[src/rtl/wb_ifetch.sv]
// Wishbone classic-read instruction fetch engine with a small prefetch FIFO.
// Latency: request issued one cycle after a slot frees; the word is at the FIFO head the cycle after ack.
// Backpressure: insn_ready_i low fills the FIFO, after which new bus requests are held off.

// Generic synchronous FIFO with a flush that dominates both push and pop.
// Latency: a pushed word is at the head the cycle after the push.
// Backpressure: wr_vld is dropped when full; the producer must account for slots.
module sync_fifo #(
  parameter int WIDTH = 8,
  parameter int DEPTH = 2
) (
  input  logic                     clk_i,
  input  logic                     rst_i,
  input  logic                     flush,
  input  logic                     wr_vld,
  input  logic [WIDTH-1:0]         wr_dat,
  input  logic                     rd_rdy,
  output logic                     rd_vld,
  output logic [WIDTH-1:0]         rd_dat,
  output logic [$clog2(DEPTH):0]   cnt
);
  localparam int AW = $clog2(DEPTH);
  localparam int CW = AW + 1;

  logic [WIDTH-1:0] mem [DEPTH];
  logic [AW-1:0]    wr_ptr;
  logic [AW-1:0]    rd_ptr;
  logic             do_wr;
  logic             do_rd;

  assign rd_vld = (cnt != '0);
  assign rd_dat = mem[rd_ptr];
  assign do_wr  = wr_vld && !flush && (cnt != CW'(DEPTH));
  assign do_rd  = rd_rdy && rd_vld && !flush;

  always_ff @(posedge clk_i or negedge rst_i) begin
    if (!rst_i) begin
      wr_ptr <= '0;
      rd_ptr <= '0;
      cnt    <= '0;
    end else if (flush) begin
      wr_ptr <= '0;
      rd_ptr <= '0;
      cnt    <= '0;
    end else begin
      if (do_wr) wr_ptr <= wr_ptr + AW'(1);
      if (do_rd) rd_ptr <= rd_ptr + AW'(1);
      cnt <= cnt + CW'(do_wr) - CW'(do_rd);
    end
  end

  always_ff @(posedge clk_i) begin
    if (do_wr) mem[wr_ptr] <= wr_dat;
  end
endmodule

module wb_ifetch #(
  parameter int                  ADR_WIDTH  = 64,
  parameter int                  DAT_WIDTH  = 64,
  parameter logic [ADR_WIDTH-1:0] RESET_PC  = 64'h0000_8000_0000_0000,
  parameter int                  FIFO_DEPTH = 2
) (
  input  logic                   clk_i,
  input  logic                   rst_i,
  output logic                   fetch_cyc_o,
  output logic                   fetch_stb_o,
  output logic                   fetch_we_o,
  output logic [DAT_WIDTH/8-1:0] fetch_sel_o,
  output logic [ADR_WIDTH-1:0]   fetch_adr_o,
  output logic [DAT_WIDTH-1:0]   fetch_dat_o,
  input  logic [DAT_WIDTH-1:0]   fetch_dat_i,
  input  logic                   fetch_ack_i,
  input  logic                   fetch_err_i,
  output logic [DAT_WIDTH-1:0]   insn_o,
  output logic [ADR_WIDTH-1:0]   insn_pc_o,
  output logic                   insn_valid_o,
  input  logic                   insn_ready_i,
  input  logic                   redirect_i,
  input  logic [ADR_WIDTH-1:0]   redirect_pc_i,
  output logic                   fault_o,
  output logic [ADR_WIDTH-1:0]   fault_pc_o
);
  localparam int CW = $clog2(FIFO_DEPTH) + 1;

  typedef enum logic [1:0] {IDLE, REQ, GAP, FAULT} state_t;

  typedef struct packed {
    logic [ADR_WIDTH-1:0] pc;
    logic [DAT_WIDTH-1:0] dat;
  } insn_t;

  state_t               state, state_nxt;
  logic [ADR_WIDTH-1:0] pc;
  logic [ADR_WIDTH-1:0] adr;
  logic                 discard;
  logic                 fault;
  logic [ADR_WIDTH-1:0] fault_pc;
  logic [CW-1:0]        fifo_cnt;
  logic                 slot_free;
  logic                 bus_done;
  logic                 drop;
  logic                 push;
  logic                 fault_set;
  insn_t                wr_ent;
  insn_t                head;
  logic [2:0]           unused_pc_lsb;

  assign unused_pc_lsb = redirect_pc_i[2:0];

  // Nothing is ever in flight when a new request is considered, so the FIFO count alone decides.
  assign slot_free = (fifo_cnt < CW'(FIFO_DEPTH));
  assign bus_done  = (state == REQ) && (fetch_ack_i || fetch_err_i);
  // A redirect on the completing edge drops the result just like a pending discard.
  assign drop      = discard || redirect_i;
  assign push      = (state == REQ) && fetch_ack_i && !fetch_err_i && !drop;
  assign fault_set = (state == REQ) && fetch_err_i && !drop;

  always_comb begin
    state_nxt = state;
    case (state)
      IDLE:    if (slot_free && !fault) state_nxt = REQ;
      REQ: begin
        if (fetch_err_i)      state_nxt = drop ? GAP : FAULT;
        else if (fetch_ack_i) state_nxt = GAP;
      end
      GAP:     state_nxt = slot_free ? REQ : IDLE;
      FAULT:   state_nxt = FAULT;
      default: state_nxt = IDLE;
    endcase
    if (redirect_i && (state != REQ)) state_nxt = IDLE;
  end

  always_ff @(posedge clk_i or negedge rst_i) begin
    if (!rst_i) begin
      state    <= IDLE;
      pc       <= RESET_PC;
      adr      <= '0;
      discard  <= 1'b0;
      fault    <= 1'b0;
      fault_pc <= '0;
    end else begin
      state <= state_nxt;
      if ((state_nxt == REQ) && (state != REQ)) adr <= pc;

      if (redirect_i)  pc <= {redirect_pc_i[ADR_WIDTH-1:3], 3'b000};
      else if (push)   pc <= pc + ADR_WIDTH'(8);

      if (bus_done)                         discard <= 1'b0;
      else if (redirect_i && state == REQ)  discard <= 1'b1;

      if (redirect_i) begin
        fault <= 1'b0;
      end else if (fault_set) begin
        fault    <= 1'b1;
        fault_pc <= adr;
      end
    end
  end

  assign wr_ent.pc  = adr;
  assign wr_ent.dat = fetch_dat_i;

  sync_fifo #(.WIDTH($bits(insn_t)), .DEPTH(FIFO_DEPTH)) u_fifo (
    .clk_i  (clk_i),
    .rst_i  (rst_i),
    .flush  (redirect_i),
    .wr_vld (push),
    .wr_dat (wr_ent),
    .rd_rdy (insn_ready_i),
    .rd_vld (insn_valid_o),
    .rd_dat (head),
    .cnt    (fifo_cnt)
  );

  assign fetch_cyc_o = (state == REQ);
  assign fetch_stb_o = (state == REQ);
  assign fetch_we_o  = 1'b0;
  assign fetch_sel_o = '1;
  assign fetch_adr_o = adr;
  assign fetch_dat_o = '0;
  assign insn_o      = head.dat;
  assign insn_pc_o   = head.pc;
  assign fault_o     = fault;
  assign fault_pc_o  = fault_pc;
endmodule

[config.mk]
export PLATFORM = ihp-sg13g2
export DESIGN_NAME = wb_ifetch
export DESIGN_NICKNAME = d
export VERILOG_FILES = /design/src/rtl/wb_ifetch.sv
export SDC_FILE = /design/constraint.sdc
export NUM_CORES = 1
export LEC_CHECK = 0
export BUFFER_PORTS_ARGS = -buffer_cell sg13g2_buf_2
export CORE_ASPECT_RATIO = 0.8
export CORE_MARGIN = 24
export CORE_UTILIZATION = 55
export DETAILED_ROUTE_END_ITERATION = 10
export GPL_ROUTABILITY_DRIVEN = 0
export MAX_ROUTING_LAYER = Metal4
export PLACE_DENSITY = 0.89
export SLEW_MARGIN = 25
export SYNTH_ARGS = -nofsm -noshare
export SYNTH_HDL_FRONTEND = slang
export SYNTH_SLANG_ARGS = --single-unit
[constraint.sdc]
create_clock -name clk_i -period 1.7 [get_ports clk_i]
set_input_delay 0.085 -clock clk_i [delete_from_list [all_inputs] [get_ports clk_i]]
set_output_delay 0.085 -clock clk_i [all_outputs]
set_load 0.02 [all_outputs]
==> Word-level counts from Yosys, hierarchy flattened <==
Memory sizes are Yosys's and may differ from the RTL's.
Index checks and enable logic that the tools add are counted.
Widths: inputs -> output; s select.
{ "word_totals": {"output_inout_bits": 333, "ram_bits": 256, "memories": 1, "reg_bits": 200, "in_bits": 134, "word_cells": 71} }
{ "classes": {"bitwise_logic": 1, "addsub": 5, "eq_ne": 6, "reduce_logical": 28, "order_cmp": 1, "n_mux": 20} }
{ "memory_table": {"columns": ["memory", "words", "width", "rd", "rd_clocked_by_memory_dff", "write_ports", "line_no", "text"], "rows": [
  ["u_fifo.mem", 2, 128, 1, 0, 1, "25", "logic [WIDTH-1:0] mem [DEPTH];"]
]} }
{ "ops": {"columns": ["cell", "count"], "rows": [
  ["$mux 64", 2],
  ["$add 64x4->64 const B", 1],
  ["$logic_and 1x1->1", 14],
  ["$mux 1", 12],
  ["$reduce_bool 2->1", 6],
  ["$mux 2", 5],
  ["$pmux 2 s4", 1],
  ["$eq 2x1->1 const B", 2],
  ["$eq 2x2->1 const B", 2],
  ["$logic_not 1->1", 4],
  ["$add 1x1->1 const B", 2],
  ["$add 2x1->2", 1],
  ["$logic_not 2->1", 1],
  ["$logic_or 1x1->1", 2],
  ["$lt 2x2->1 const B", 1],
  ["$ne 2x1->1 const B", 1],
  ["$ne 2x2->1 const B", 1],
  ["$reduce_and 2->1", 1],
  ["$sub 2x1->2", 1],
  ["$not 1->1", 1]
]} }

==> Logic depth before layout (Yosys ltp) <==
Gate-level depths: netlist of the first run.
{ "depth": {"depth_word": 9, "depth_mapped": 10, "depth_no_buf": 6} }

==> Cells and area by module <==
From an unflattened synthesis of the first run, not the netlist that was laid out.
{ "unflattened": {"cells_unflattened": 1530, "area_unflattened_um2": 37016.9} }
{ "by_module_without_submodules": {"columns": ["module", "cells_per_inst", "seq_area_each_um2", "instances", "area_per_inst_um2"], "rows": [
  ["sync_fifo", 717, 12737.1, 1, 21067.0],
  ["wb_ifetch", 813, 9160.9, 1, 15949.9]
]} }

==> Worst setup path before layout of the first run <==
OpenSTA, ideal clock, no wires.
{ "synth_timing": {"path_type": "flip-flop to flip-flop", "start": "reg pc[15]", "end": "reg pc[57]", "t_required_ns": 1.583, "period_less_slack_ns": 1.337, "slack_ns": 0.363, "stages_incl_launch_ff": 10, "setup_time_ns": 0.117, "t_arrival_ns": 1.220, "n_path_buf": 3, "path_cell_list": "dfrbpq_1 buf_2 and4_1 and3_1 buf_2 nand4_1 buf_4 nor4_2 xor2_1 mux2_1"} }
{ "synth_via": {"elab_chain_len": 3} }
{ "synth_lines": {"columns": ["item", "line_no", "text"], "rows": [
  ["start, declared", "93", "logic [ADR_WIDTH-1:0] pc;"],
  ["start signal, assigned", "145", "if (redirect_i) pc <= {redirect_pc_i[ADR_WIDTH-1:3], 3'b000};"],
  ["start signal, assigned", "146", "else if (push) pc <= pc + ADR_WIDTH'(8);"],
  ["$add 64x4->64", "146", null],
  ["$mux 64", "146", null],
  ["$mux 64", "145", null]
]} }
Every way passes these cells. The select of a mux whose other input is x is not followed.
A chain may end at the register's enable or synchronous reset.

==> Final worst setup path of the first run <==
{ "layout_timing": {"start": "reg state[1]", "end": "mem u_fifo.mem[1][95] (netlist bit)"} }
{ "layout_via": {"elab_chain_len": 8} }
{ "layout_lines": {"columns": ["item", "line_no", "text"], "rows": [
  ["start, declared", "92", "state_t state, state_nxt;"],
  ["start signal, assigned", "142", "state <= state_nxt;"],
  ["$eq 2x1->1", "115", "assign push = (state == REQ) && fetch_ack_i && !fetch_err_i && !drop;"],
  ["$logic_and 1x1->1 (3 in series)", "115", null],
  ["$logic_and 1x1->1 (2 in series)", "33", "assign do_wr = wr_vld && !flush && (cnt != CW'(DEPTH));"],
  ["$mux 1", "53", "if (do_wr) mem[wr_ptr] <= wr_dat;"],
  ["$mux 1 (implied by the code)", "53", null],
  ["end, declared", "25", null]
]} }
Every way passes these cells.

==> impl_results.md, run 1 <==
- CTS HTree Levels: 3
- Area leader, netlist: dfrbpq_1
- Outcome: complete, no violations
- Final net count: 2541
- Seq cells post-synth: 441
- Iteration-0 DRC Markers: 762
- Worst slew pin tran: 0.404 ns
- Fraction of the mapped netlist area in compound gates: 2.42%
- First-pass GRT wire length: 125000 um
- Endpoints failing setup: 0
- Setup crit end kind: flop
- Synthesis-to-layout area growth: 30.3%
- Grt ovf: 0
- Max-fanout violation count: 0
- Die Y: 276 um
- Syn Std Cell Area: 0.0359 mm^2
- Crit path arrival time: 1.78 ns
- Die footprint: 0.0922 mm^2
- Initial DRT Pass Iterations: 4
- Metal3 wire length: 35400 um
- Core footprint: 0.0636 mm^2
- CTS max path bufs: 3
- Share of cells above drive strength 1: 21.4%
- Leak: 1480 nW
- Critical path class: reg -> reg
- Clock root buffer: buf_16
- CP max FO: 8
- Tap cell count: 0
- Max VDD drop: 0.00891 V
- FP Rows: 59
- Ys Warns: 1
- Vias in the first global route: 15000
- Max_cap viols: 0
- Period minus WS final: 1.62 ns
- Synth top area cells: dfrbpq_1 60%, mux2_1 25%, buf_1 2.9%, nand2_1 1.8%, o21ai_1 1.7%
- Wl on Metal2: 47400 um
- Ys flop type: dfrbpq_1
- Post-synthesis cell type count: 37
- Starting density of the core: 56.4%
- Hpwl dp: 63300 um
- Total routed wirelength: 86200 um
- CP required: 1.86 ns
- Metal4 routed WL: 3390 um
- CTS Sinks: 441
- CTS Buf Count: 65
- Average size of a mapped cell: 23.7 um^2
- Most frequent cells after synthesis: 488 x mux2_1, 441 x dfrbpq_1, 143 x buf_1
- Largest family of logic cells by synthesized area: multiplexers
- Die Span X: 333 um
- RSZ-0062 raised after global routing: no
- FMAX: 616 MHz
- Clk Latency, worst-skew pair: 0.28 ns
- Xor/xnor share of the synthesized area: 1.82%
- Initial antenna violation count: 0
- Clock skew: 0.00933 ns
- Max layer used: Metal4
- WL/cell: 35.8 um
- Pin count of the biggest net entering global routing: 9
- Simple-gate share of the synthesized area: 6.30%
- Mux cell area share after synthesis: 24.8%
- Final period util: 95.4%
- Diode count: 0
- Top-area cell type share of the netlist area: 60.3%
- Setup TNS: 0 ns
- Reg clk slew, reported paths: 0.03 ns
- Final Max Tran Viols: 0
- DRT antenna net count: 0
- Worst hold path type: in -> reg
- Via Count: 14200
- Vias/cell: 5.89
- GRT Util Overall: 16.3%
- Relative slew slack: 83.9%
- DRC: 0
- I/O pin count: 467
- Hold Vio Cnt, Final: 0
- CTS tree: done
- Seq/Total Area, Yosys: 60.3%
- PortBufs: 381
- PD cells: 776 mW/mm^2
- Post-Syn Instances: 1514
- Count leader, synth: mux2_1
- Startpoint types: flop
- Fill cells: 2378
- WHS: 0.0322 ns
[worst max-delay path, stage by stage (launching register included)]
cell,delay [ns]
dfrbpq_1,0.21
nand2b_1,0.11
buf_1,0.14
nor4_2,0.18
nand3_1,0.15
buf_8,0.13
buf_1,0.20
buf_1,0.21
mux2_1,0.17
[layout make-up]
type                            count  area, um^2  share of cell area, %
Sequential cell                   441       21600                   46.3
Multi-Input combinational cell    871       12700                   27.1
Timing Repair Buffer              675        6900                   14.8
Clock buffer                       66        2990                   6.41
Tie cell                          332        2410                   5.16
Inverter                           21         114                  0.245
Clock inverter                      1        5.44                 0.0117
[power breakdown]
part	internal, mW	total, mW	switching (mW)
logic	3.74	7.73	3.99
registers	18.2	19.9	1.68
clock network	5.64	8.67	3.03
[cells by family (layout without fill, tap and decap cells)]
family	count (synthesis)	after routing
mux	489	489
other cells	2	332
flops	441	441
buf+inv	200	763
compound gates	92	92
simple gates	245	245
xor+xnor	45	45
[worst paths after layout]
| check | from | endpoint | slack, ns | cells after the start |
|---|---|---|---|---|
| min reg2reg | pc[47] | fetch_adr_o[47] | 0.31 | 1 |
| max in group asynchronous | rst_i | fault_pc_o[11] | 0.94 | 4 |
| min | redirect_pc_i[27] | pc[27] | 0.03 | 2 |
| min in group asynchronous | rst_i | fetch_adr_o[49] | 0.20 | 2 |
| max reg2reg | state[1] | u_fifo.mem[1][95] | 0.08 | 8 |
| max | state[1] | u_fifo.mem[1][95] | 0.08 | 8 |
[cell usage in the layout, fill, tap and decap left out]
cell / netlist / routed
nand3_1: 21 / 21
nor3_1: 19 / 19
o21ai_1: 66 / 66
nor4_1: 6 / 4
tiehi: 1 / 258
and2_1: 4 / 4
or2_1: 4 / 4
nand2_1: 91 / 91
buf_4: 7 / 8
nand3b_1: 4 / 4
xor2_1: 19 / 19
buf_2: 24 / 411
tielo: 1 / 74
nand4_1: 13 / 13
dfrbpq_1: 441 / 441
a22oi_1: 12 / 12
nor4_2: 7 / 9
or4_1: 1 / 1
xnor2_1: 26 / 26
and4_1: 2 / 2
inv_1: 21 / 22
mux2_1: 488 / 488
buf_8: 4 / 10
and3_1: 6 / 6
nor2b_1: 6 / 6
buf_1: 143 / 132
or2_2: 1 / 1
a21oi_1: 11 / 11
nor2_2: 3 / 3
buf_16: 0 / 66
a21o_1: 3 / 3
nand2b_1: 23 / 23
nand2_2: 1 / 1
mux2_2: 1 / 1
nor3_2: 6 / 6
dlygate4sd3_1: 0 / 114
or3_1: 4 / 4
nor2_1: 23 / 23
[registers in the layout, indices dropped and copies added, names as in the netlist]
name / flops
fault_o: 1
state: 2
u_fifo.wr_ptr: 1
u_fifo.mem: 250
fetch_adr_o: 61
discard: 1
u_fifo.cnt: 2
fault_pc_o: 61
u_fifo.rd_ptr: 1
pc: 61
[per-stage QoR]
stage	util, %	worst slack, ns	total power, mW	cell area, um^2	std cells
2_1_floorplan	-	0.363	23.7	38200	1844
3_3_place_gp	65.7	0.134	27.0	41800	2224
3_5_place_dp	65.7	0.0917	27.3	41800	2224
4_1_cts	73.3	0.0821	36.1	46600	2405
5_1_grt	73.4	0.0000124	37.4	46700	2407
6_report	73.4	0.0777	36.3	46700	2407
[layer usage]
| layer | vias up | global-route usage [%] |
|---|---|---|
| Metal2 | 6779 | 30.5 |
| Metal3 | 388 | 17.5 |
| Metal4 | 0 | 0.618 |
| Metal1 | 7021 | - |
| Metal5 | - | - |
[repair_timing]
| item | in CTS | in global routing |
|---|---|---|
| hold buffers | 114 | 0 |
| endpoints found under the setup margin | 0 | 16 |
| setup buffers | 0 | 2 |
| endpoints found under the hold margin | 176 | 0 |
| gates resized for setup | 0 | 5 |
Note: power is estimated with default switching activity, not from simulation.
==> inputs of run 2 (changes only) <==
- ABC_AREA: unset -> 1
- PLACE_DENSITY: 0.89 -> 0.88
==> run 2 against run 1 <==
Compared with the run above: the flow now finishes with violations (setup timing); critical endpoint is now pc[62]; via count rose by 36%; register-to-register slack worse by 0.86 ns; design area is 3.6% higher; routed wire length increased by 20%; critical path depth rose by 11; synthesized cell count grew 42%; first-iteration DRC count up 120%; flip-flop and latch count unchanged; global-route usage rose by 2.4 points.
==> impl_results.md, run 2 <==
- Final period util: 146% (was 95.4%)
- P_int: 27.5 mW (was 27.6 mW)
- Top-area cell type share of the netlist area: 59.0% (was 60.3%)
- Die Y: 279 um (was 276 um)
- Non-filler cells, final: 3128 (was 2407)
- Vias in the first global route: 18900 (was 15000)
- Slowest CP cell: dfrbpq_2 (was dfrbpq_1)
- FMAX: 403 MHz (was 616 MHz)
- Sw Ratio: 27.4% (was 24.0%)
- Vias/cell: 6.15 (was 5.89)
- Relative slew slack: 87.3% (was 83.9%)
- Fill cells: 2462 (was 2378)
- Average size of a mapped cell: 17.1 um^2 (was 23.7 um^2)
- PD cells: 784 mW/mm^2 (was 776 mW/mm^2)
- Most frequent cells after synthesis: 450 x nand2_1, 441 x dfrbpq_1, 422 x o21ai_1 (was 488 x mux2_1, 441 x dfrbpq_1, 143 x buf_1)
- Placement-stage worst setup slack: -0.494 ns (was 0.0917 ns)
- Seq/Total Area, Yosys: 59.0% (was 60.3%)
- CP max FO: 4 (was 8)
- Final Util: 73.9% (was 73.4%)
- Final net count: 3262 (was 2541)
- GRT Util Overall: 18.8% (was 16.3%)
- WL/cell: 33.0 um (was 35.8 um)
- Endpoints failing setup: 45 (was 0)
- CTS Buf Count: 65 (unchanged)
- CTS tree: done (unchanged)
- RSZ-0062 raised after global routing: yes (was no)
- Syn Std Cell Area: 0.0366 mm^2 (was 0.0359 mm^2)
- NetSw: 10.4 mW (was 8.69 mW)
- Tap cell count: 0 (unchanged)
- Worst slew pin tran: 0.320 ns (was 0.404 ns)
- Post-synthesis cell type count: 29 (was 37)
- Ys flop type: dfrbpq_1 (unchanged)
- I/O pin count: 467 (unchanged)
- CTS max path bufs: 3 (unchanged)
- Most frequent cells in the layout: 443 x nand2_1, 439 x dfrbpq_1, 424 x buf_2 (was 488 x mux2_1, 441 x dfrbpq_1, 411 x buf_2)
- CP required: 1.85 ns (was 1.86 ns)
- Core footprint: 0.0654 mm^2 (was 0.0636 mm^2)
- Area leader, netlist: dfrbpq_1 (unchanged)
- CTS HTree Levels: 3 (unchanged)
- Hpwl dp: 73100 um (was 63300 um)
- Starting density of the core: 56.0% (was 56.4%)
- Worst hold path type: in -> reg (unchanged)
- Biggest register: u_fifo.mem (unchanged)
- DRC: 0 (unchanged)
- Total routed wirelength: 103000 um (was 86200 um)
- FP Rows: 60 (was 59)
- Failing checks: setup timing
- Seq cells post-synth: 441 (unchanged)
- Crit path arrival time: 2.64 ns (was 1.78 ns)
- Count leader, synth: nand2_1 (was mux2_1)
- Via Count: 19200 (was 14200)
- Pin count of the biggest net entering global routing: 9 (unchanged)
- Combinational power share: 23.7% (was 21.3%)
- Synth top area cells: dfrbpq_1 59%, o21ai_1 10%, nand2_1 8.9%, mux2_1 6.2%, buf_1 4.4% (was dfrbpq_1 60%, mux2_1 25%, buf_1 2.9%, nand2_1 1.8%, o21ai_1 1.7%)
- Setup TNS: -21.14 ns (was 0 ns)
- Final Max Tran Viols: 0 (unchanged)
- Grt ovf: 0 (unchanged)
- Die footprint: 0.0938 mm^2 (was 0.0922 mm^2)
- Clock root buffer: buf_16 (unchanged)
- Max_cap viols: 0 (unchanged)
- Commonest non-fill, non-tap cell in the layout: nand2_1 (was mux2_1)
- Ys Warns: 1 (unchanged)
- Post-Place Cells: 2925 (was 2224)
- Clk pwr share: 23.0% (was 23.9%)
- Clock skew: 0.00949 ns (was 0.00933 ns)
- Post-Syn Instances: 2146 (was 1514)
- Diode count: 0 (unchanged)
- Critical path class: reg -> reg (unchanged)
- Initial antenna violation count: 0 (unchanged)
- Period minus WS final: 2.48 ns (was 1.62 ns)
- CTS Sinks: 441 (unchanged)
- Hold Vio Cnt, Final: 0 (unchanged)
- Reg clk slew, reported paths: 0.02 ns (was 0.03 ns)
- Reg power frac: 53.3% (was 54.8%)
- DRT antenna net count: 0 (unchanged)
- Max VDD drop: 0.0172 V (was 0.00891 V)
- Share of cells above drive strength 1: 18.7% (was 21.4%)
- Initial DRT Pass Iterations: 7 (was 4)
- CP dominant cell by count: nor3_2 (was buf_1)
- Max FFs per register: 250 (unchanged)
- Outcome: complete, but fails checks (was complete, no violations)
- Die Span X: 337 um (was 333 um)
- Leak: 1500 nW (was 1480 nW)
- Max-fanout violation count: 0 (unchanged)
- Synthesis-to-layout area growth: 32.1% (was 30.3%)
- Iteration-0 DRC Markers: 1682 (was 762)
- Clk Latency, worst-skew pair: 0.28 ns (about the same)
- Setup crit end kind: flop (unchanged)
- Startpoint types: flop (unchanged)
- Total power: 37.9 mW (was 36.3 mW)
- Cell Chain, Critical Path: nand2_2 -> nor3_2 -> nand4_1 -> buf_1 -> nor3_2 -> nand4_1 -> buf_4 -> nor3_2 -> buf_1 -> nand4_1 -> buf_2 -> buf_2 -> nor3_2 -> nand2_2 -> nor2_2 -> nand3_1 -> o21ai_1 -> nand2_1 -> nand2_1 (was nand2b_1 -> buf_1 -> nor4_2 -> nand3_1 -> buf_8 -> buf_1 -> buf_1 -> mux2_1)
- Worst Slack Setup Final: -0.781 ns (was 0.0777 ns)
- CP peak stage delay: 0.19 ns (was 0.21 ns)
- First-pass GRT wire length: 148000 um (was 125000 um)
- PortBufs: 381 (unchanged)
==> run 2: changes by cell type in the layout (fill, tap and decap cells not counted), sizes merged, moves of 17 or more <==
cell	previous run	this run
xor2	19	0
mux2	489	125
dlygate4sd3	114	96
a22oi	12	50
nand2	92	454
o21ai	66	422
nor2	26	52
nand2b	23	6
inv	22	217
buf	627	790
nand3	21	41
==> run 2: metrics by stage <==
step	cell area (um^2)	hold WS, ns
floorplan	39100	0.182
global placement	43300	0.270
detailed placement	43300	0.280
CTS	48300	0.000747
global route	48400	0.000410
finish	48400	0.0355
==> run 2: worst paths after layout <==
path                       slack [ns]                end               from  cells past startpoint
setup / recovery                -0.78             pc[62]              pc[3]                     19
hold / removal                   0.04  u_fifo.mem[0][26]    fetch_dat_i[26]                      3
setup reg to reg                -0.78             pc[62]              pc[3]                     19
hold reg to reg                  0.29  u_fifo.mem[0][76]  u_fifo.mem[0][76]                      2
max in group asynchronous        0.97      fault_pc_o[9]              rst_i                      4
min in group asynchronous        0.18             pc[50]              rst_i                      2
==> run 2: critical path: cells and delay by family, from the launching register on <==
kind | cells | cell delay [ns]
AOI/OAI and AO/OA | 1 | 0.14
and+or+nand+nor | 13 | 1.46
DFF | 1 | 0.19
buffers and inverters | 5 | 0.56
==> run 2: layout make-up <==
class                           instances  area, um^2  area share [%]
Clock buffer                           66        2990            6.19
Clock inverter                          1        5.44          0.0113
Inverter                              216        1190            2.47
Multi-Input combinational cell       1252       12100            25.0
Sequential cell                       441       21600            44.7
Tie cell                              332        2410            4.98
Timing Repair Buffer                  820        8070            16.7
==> run 2: cell families (layout without fill, tap and decap cells) <==
family	after synthesis	in the layout	synth area share (%)
AOI/OAI and AO/OA	497	497	12.6
xor gates and xnor gates	28	28	1.11
buffers and inverters	451	1103	8.29
DFF	441	441	59.0
muxes	125	125	6.19
other	2	332	0.0396
and+or+nand+nor	602	602	12.8
==> run 2: timing repair <==
item / 4_1_cts / 5_1_grt
setup endpoints to repair: 42 / 105
resized for setup: 16 / 26
hold buffers: 96 / 0
endpoints found under the hold margin: 148 / 0
setup buffers: 43 / 20
pin swaps: 11 / 19
==> run 2: power by group through the flow <==
stage	logic (mW)	registers, mW	clock network [mW]
floorplan	4.11	20.3	0
detailed placement	8.43	20.1	0
finish	8.98	20.2	8.73
global placement	8.13	20.0	0
global route	9.65	20.4	9.08
CTS	8.71	20.1	8.66
==> run 2: per-layer routing <==
layer   wire [um]  up-vias  GRT usage (%)
Metal4       7800        0           1.29
Metal5          0        -              -
Metal1          -     8925              -
Metal2      51600     9142           33.7
Metal3      43700     1172           20.7
==> inputs of run 3 (changes only) <==
- CORE_ASPECT_RATIO: 0.8 -> unset
- SYNTH_HIERARCHICAL: unset -> 1
==> run 3 against run 2 <==
Compared with the run above: the flow still finishes with violations (setup timing); sequential power about the same; setup slack improved by 0.20 ns; critical path depth decreased by 2; largest cell class unchanged; via count decreased by 1.2%; largest power group unchanged; total power decreased by 4.1%; worst hold slack improved by 0.019 ns.
==> impl_results.md, run 3 <==
- CTS tree: done (unchanged)
- Metal3 usage: 18.5% (was 20.7%)
- Iteration-0 DRC Markers: 1654 (was 1682)
- Post-Syn Instances: 2034 (was 2146)
- Clock root buffer: buf_8 (was buf_16)
- Die Y: 308 um (was 279 um)
- FP Rows: 68 (was 60)
- Synth top area cells: dfrbpq_1 59%, mux2_1 9.6%, o21ai_1 8.7%, nand2_1 7.3%, inv_1 3.1% (was dfrbpq_1 59%, o21ai_1 10%, nand2_1 8.9%, mux2_1 6.2%, buf_1 4.4%)
- Setup TNS: -16.10 ns (was -21.14 ns)
- Period minus WS final: 2.28 ns (was 2.48 ns)
- Reg2Reg Setup Slack: -0.58 ns (was -0.78 ns)
- Cell Chain, Critical Path: nand2_2 -> nor3_2 -> nand4_1 -> buf_2 -> nor3_2 -> nand4_1 -> nor3_2 -> buf_1 -> nand4_1 -> buf_4 -> nor2b_1 -> nand3_1 -> nor3_2 -> nand2_1 -> o21ai_1 -> nand3_1 -> nand2_1 (was nand2_2 -> nor3_2 -> nand4_1 -> buf_1 -> nor3_2 -> nand4_1 -> buf_4 -> nor3_2 -> buf_1 -> nand4_1 -> buf_2 -> buf_2 -> nor3_2 -> nand2_2 -> nor2_2 -> nand3_1 -> o21ai_1 -> nand2_1 -> nand2_1)
- Diode count: 0 (unchanged)
- Crit path arrival time: 2.52 ns (was 2.64 ns)
- Most frequent cells in the layout: 444 x dfrbpq_1, 439 x buf_2, 365 x nand2_1 (was 443 x nand2_1, 439 x dfrbpq_1, 424 x buf_2)
- Pin count of the biggest net entering global routing: 9 (unchanged)
- Fill cells: 2543 (was 2462)
- Max VDD drop: 0.0160 V (was 0.0172 V)
- First-pass GRT wire length: 147000 um (was 148000 um)
- CTS max path bufs: 3 (unchanged)
- Seq cells post-synth: 447 (was 441)
- Final period util: 134% (was 146%)
- Syn Std Cell Area: 0.0373 mm^2 (was 0.0366 mm^2)
- CP top delay family: simple AND/OR/NAND/NOR gates (unchanged)
- Top-area cell type share of the netlist area: 58.8% (was 59.0%)
- Final Max Tran Viols: 0 (unchanged)
- Relative slew slack: 80.6% (was 87.3%)
- Initial DRT Pass Iterations: 5 (was 7)
- DRT antenna net count: 0 (unchanged)
- Failing checks: setup timing (unchanged)
- Slowest CP cell: dfrbpq_2 (unchanged)
- Worst hold path type: in -> reg (unchanged)
- Initial antenna violation count: 0 (unchanged)
- Biggest register: u_fifo/mem (was u_fifo.mem)
- Seq/Total Area, Yosys: 58.8% (was 59.0%)
- Vias in the first global route: 18500 (was 18900)
- CP dominant cell by count: nor3_2 (unchanged)
- CTS Buf Count: 65 (unchanged)
- GR Util Metal4: 1.59% (was 1.29%)
- Leak: 1560 nW (was 1500 nW)
- CTS Sinks: 447 (was 441)
- Max_cap viols: 0 (unchanged)
- Ys flop type: dfrbpq_1 (unchanged)
- Synthesis-to-layout area growth: 31.3% (was 32.1%)
- Die Span X: 308 um (was 337 um)
- CP max FO: 4 (unchanged)
- RSZ-0062 raised after global routing: yes (unchanged)
- Final net count: 3230 (was 3262)
- Share of cells above drive strength 1: 18.7% (about the same)
- Max FFs per register: 256 (was 250)
- Die footprint: 0.0950 mm^2 (was 0.0938 mm^2)
- Core footprint: 0.0669 mm^2 (was 0.0654 mm^2)
- Area leader, netlist: dfrbpq_1 (unchanged)
- CTS HTree Levels: 3 (unchanged)
- Count leader, synth: dfrbpq_1 (was nand2_1)
- Max-fanout violation count: 0 (unchanged)
- CP peak stage delay: 0.20 ns (was 0.19 ns)
- WL/cell: 33.1 um (was 33.0 um)
- Startpoint types: flop (unchanged)
- Outcome: complete, but fails checks (unchanged)
- Critical path class: reg -> reg (unchanged)
- Grt ovf: 0 (unchanged)
- Hpwl dp: 71500 um (was 73100 um)
- Via Count: 19000 (was 19200)
- Total power: 36.4 mW (was 37.9 mW)
- GRT Util Overall: 18.5% (was 18.8%)
- FMAX: 438 MHz (was 403 MHz)
- Hold Vio Cnt, Final: 0 (unchanged)
- GR peak layer: Metal2 (unchanged)
- Tap cell count: 0 (unchanged)
- Starting density of the core: 55.7% (was 56.0%)
- CP required: 1.93 ns (was 1.85 ns)
- Metal2 Use GR: 35.5% (was 33.7%)
- PortBufs: 384 (was 381)
- PD cells: 743 mW/mm^2 (was 784 mW/mm^2)
- Clock skew: 0.00842 ns (was 0.00949 ns)
- Total routed wirelength: 102000 um (was 103000 um)
- Clk Latency, worst-skew pair: 0.35 ns (was 0.28 ns)
- Worst slew pin tran: 0.486 ns (was 0.320 ns)
- Reg clk slew, reported paths: 0.03 ns (was 0.02 ns)
- Worst Slack Setup Final: -0.585 ns (was -0.781 ns)
- I/O pin count: 467 (unchanged)
- Post-synthesis cell type count: 32 (was 29)
- Setup crit end kind: flop (unchanged)
- Endpoints failing setup: 46 (was 45)
- WP buf/inv: 3 (was 5)
- DRC: 0 (unchanged)
- Vias/cell: 6.14 (was 6.15)
- Average size of a mapped cell: 18.3 um^2 (was 17.1 um^2)
- Commonest non-fill, non-tap cell in the layout: dfrbpq_1 (was nand2_1)
- Ys Warns: 4 (was 1)
- Most frequent cells after synthesis: 447 x dfrbpq_1, 375 x nand2_1, 359 x o21ai_1 (was 450 x nand2_1, 441 x dfrbpq_1, 422 x o21ai_1)
run 3: tightest hold or removal path: cells and delay by family:
family | cells | cell delay [ns]
AO/OA/AOI/OAI | 2 | 0.17
buffers and inverters | 1 | 0.07
run 3: cell families (layout without fill, tap and decap cells):
kind of cell | count (synthesis) | after routing | share of synthesized area, %
other | 3 | 338 | 0.0584
xor gates and xnor gates | 35 | 35 | 1.36
and+or+nand+nor | 510 | 510 | 10.8
buffers and inverters | 411 | 1137 | 8.57
AOI/OAI and AO/OA | 431 | 431 | 10.9
muxes | 197 | 197 | 9.59
DFF | 447 | 447 | 58.8
run 3: metal layers:
metal / vias up / share of wire (%) / wire length (um)
Metal4: 0 / 8.5 / 8650
Metal1: 8816 / - / -
Metal5: - / 0 / 0
Metal3: 1145 / 39 / 39700
Metal2: 9042 / 53 / 54000
run 3: repair_timing:
item                       4_1_cts  5_1_grt
setup endpoints to repair      147      264
hold endpoints to repair       193        0
hold buffers                   126        0
gates resized for setup         22       58
setup buffers                   30       58
pin swaps                        9       37
run 3: power by group:
part / total [mW] / switching, mW / internal, mW
registers: 19.9 / 1.72 / 18.2
logic: 8.32 / 4.99 / 3.33
clock network: 8.13 / 2.99 / 5.14
total: 36.4 / 9.70 / 26.7
run 3: cell type report:
type	instances	area, um^2	share of cell area, %
sequential	447	21900	44.8
tie	338	2450	5.01
clock inverter	1	5.44	0.0111
inverter	212	1180	2.41
multi-input combinational	1173	12300	25.1
timing repair buffer	859	8360	17.1
clock buffer	65	2750	5.63
run 3: path summary, 6_finish.rpt:
kind / startpoint / to / depth (start not counted)
worst max-delay path: pc[4] / pc[59] / 17
worst max register to register: pc[4] / pc[59] / 17
worst min register to register: u_fifo/mem[1][95] / u_fifo/mem[1][95] / 2
min in group asynchronous: rst_i / fault_pc_o[58] / 2
worst min-delay path: redirect_pc_i[22] / pc[22] / 3
max in group asynchronous: rst_i / fault_pc_o[25] / 5
run 3: stage by stage:
| stage | util (%) | std cells | setup WS (ns) | hold WS, ns | area [um^2] |
|---|---|---|---|---|---|
| after floorplan | - | 2369 | -0.398 | 0.144 | 39700 |
| after global placement | 65.0 | 2859 | -0.219 | 0.275 | 43500 |
| after detailed placement | 65.0 | 2859 | -0.332 | 0.280 | 43500 |
| after CTS | 72.7 | 3079 | -0.300 | 0.000226 | 48600 |
| after global routing | 73.2 | 3095 | -0.716 | 0.00900 | 48900 |
| final | 73.2 | 3095 | -0.585 | 0.0542 | 48900 |
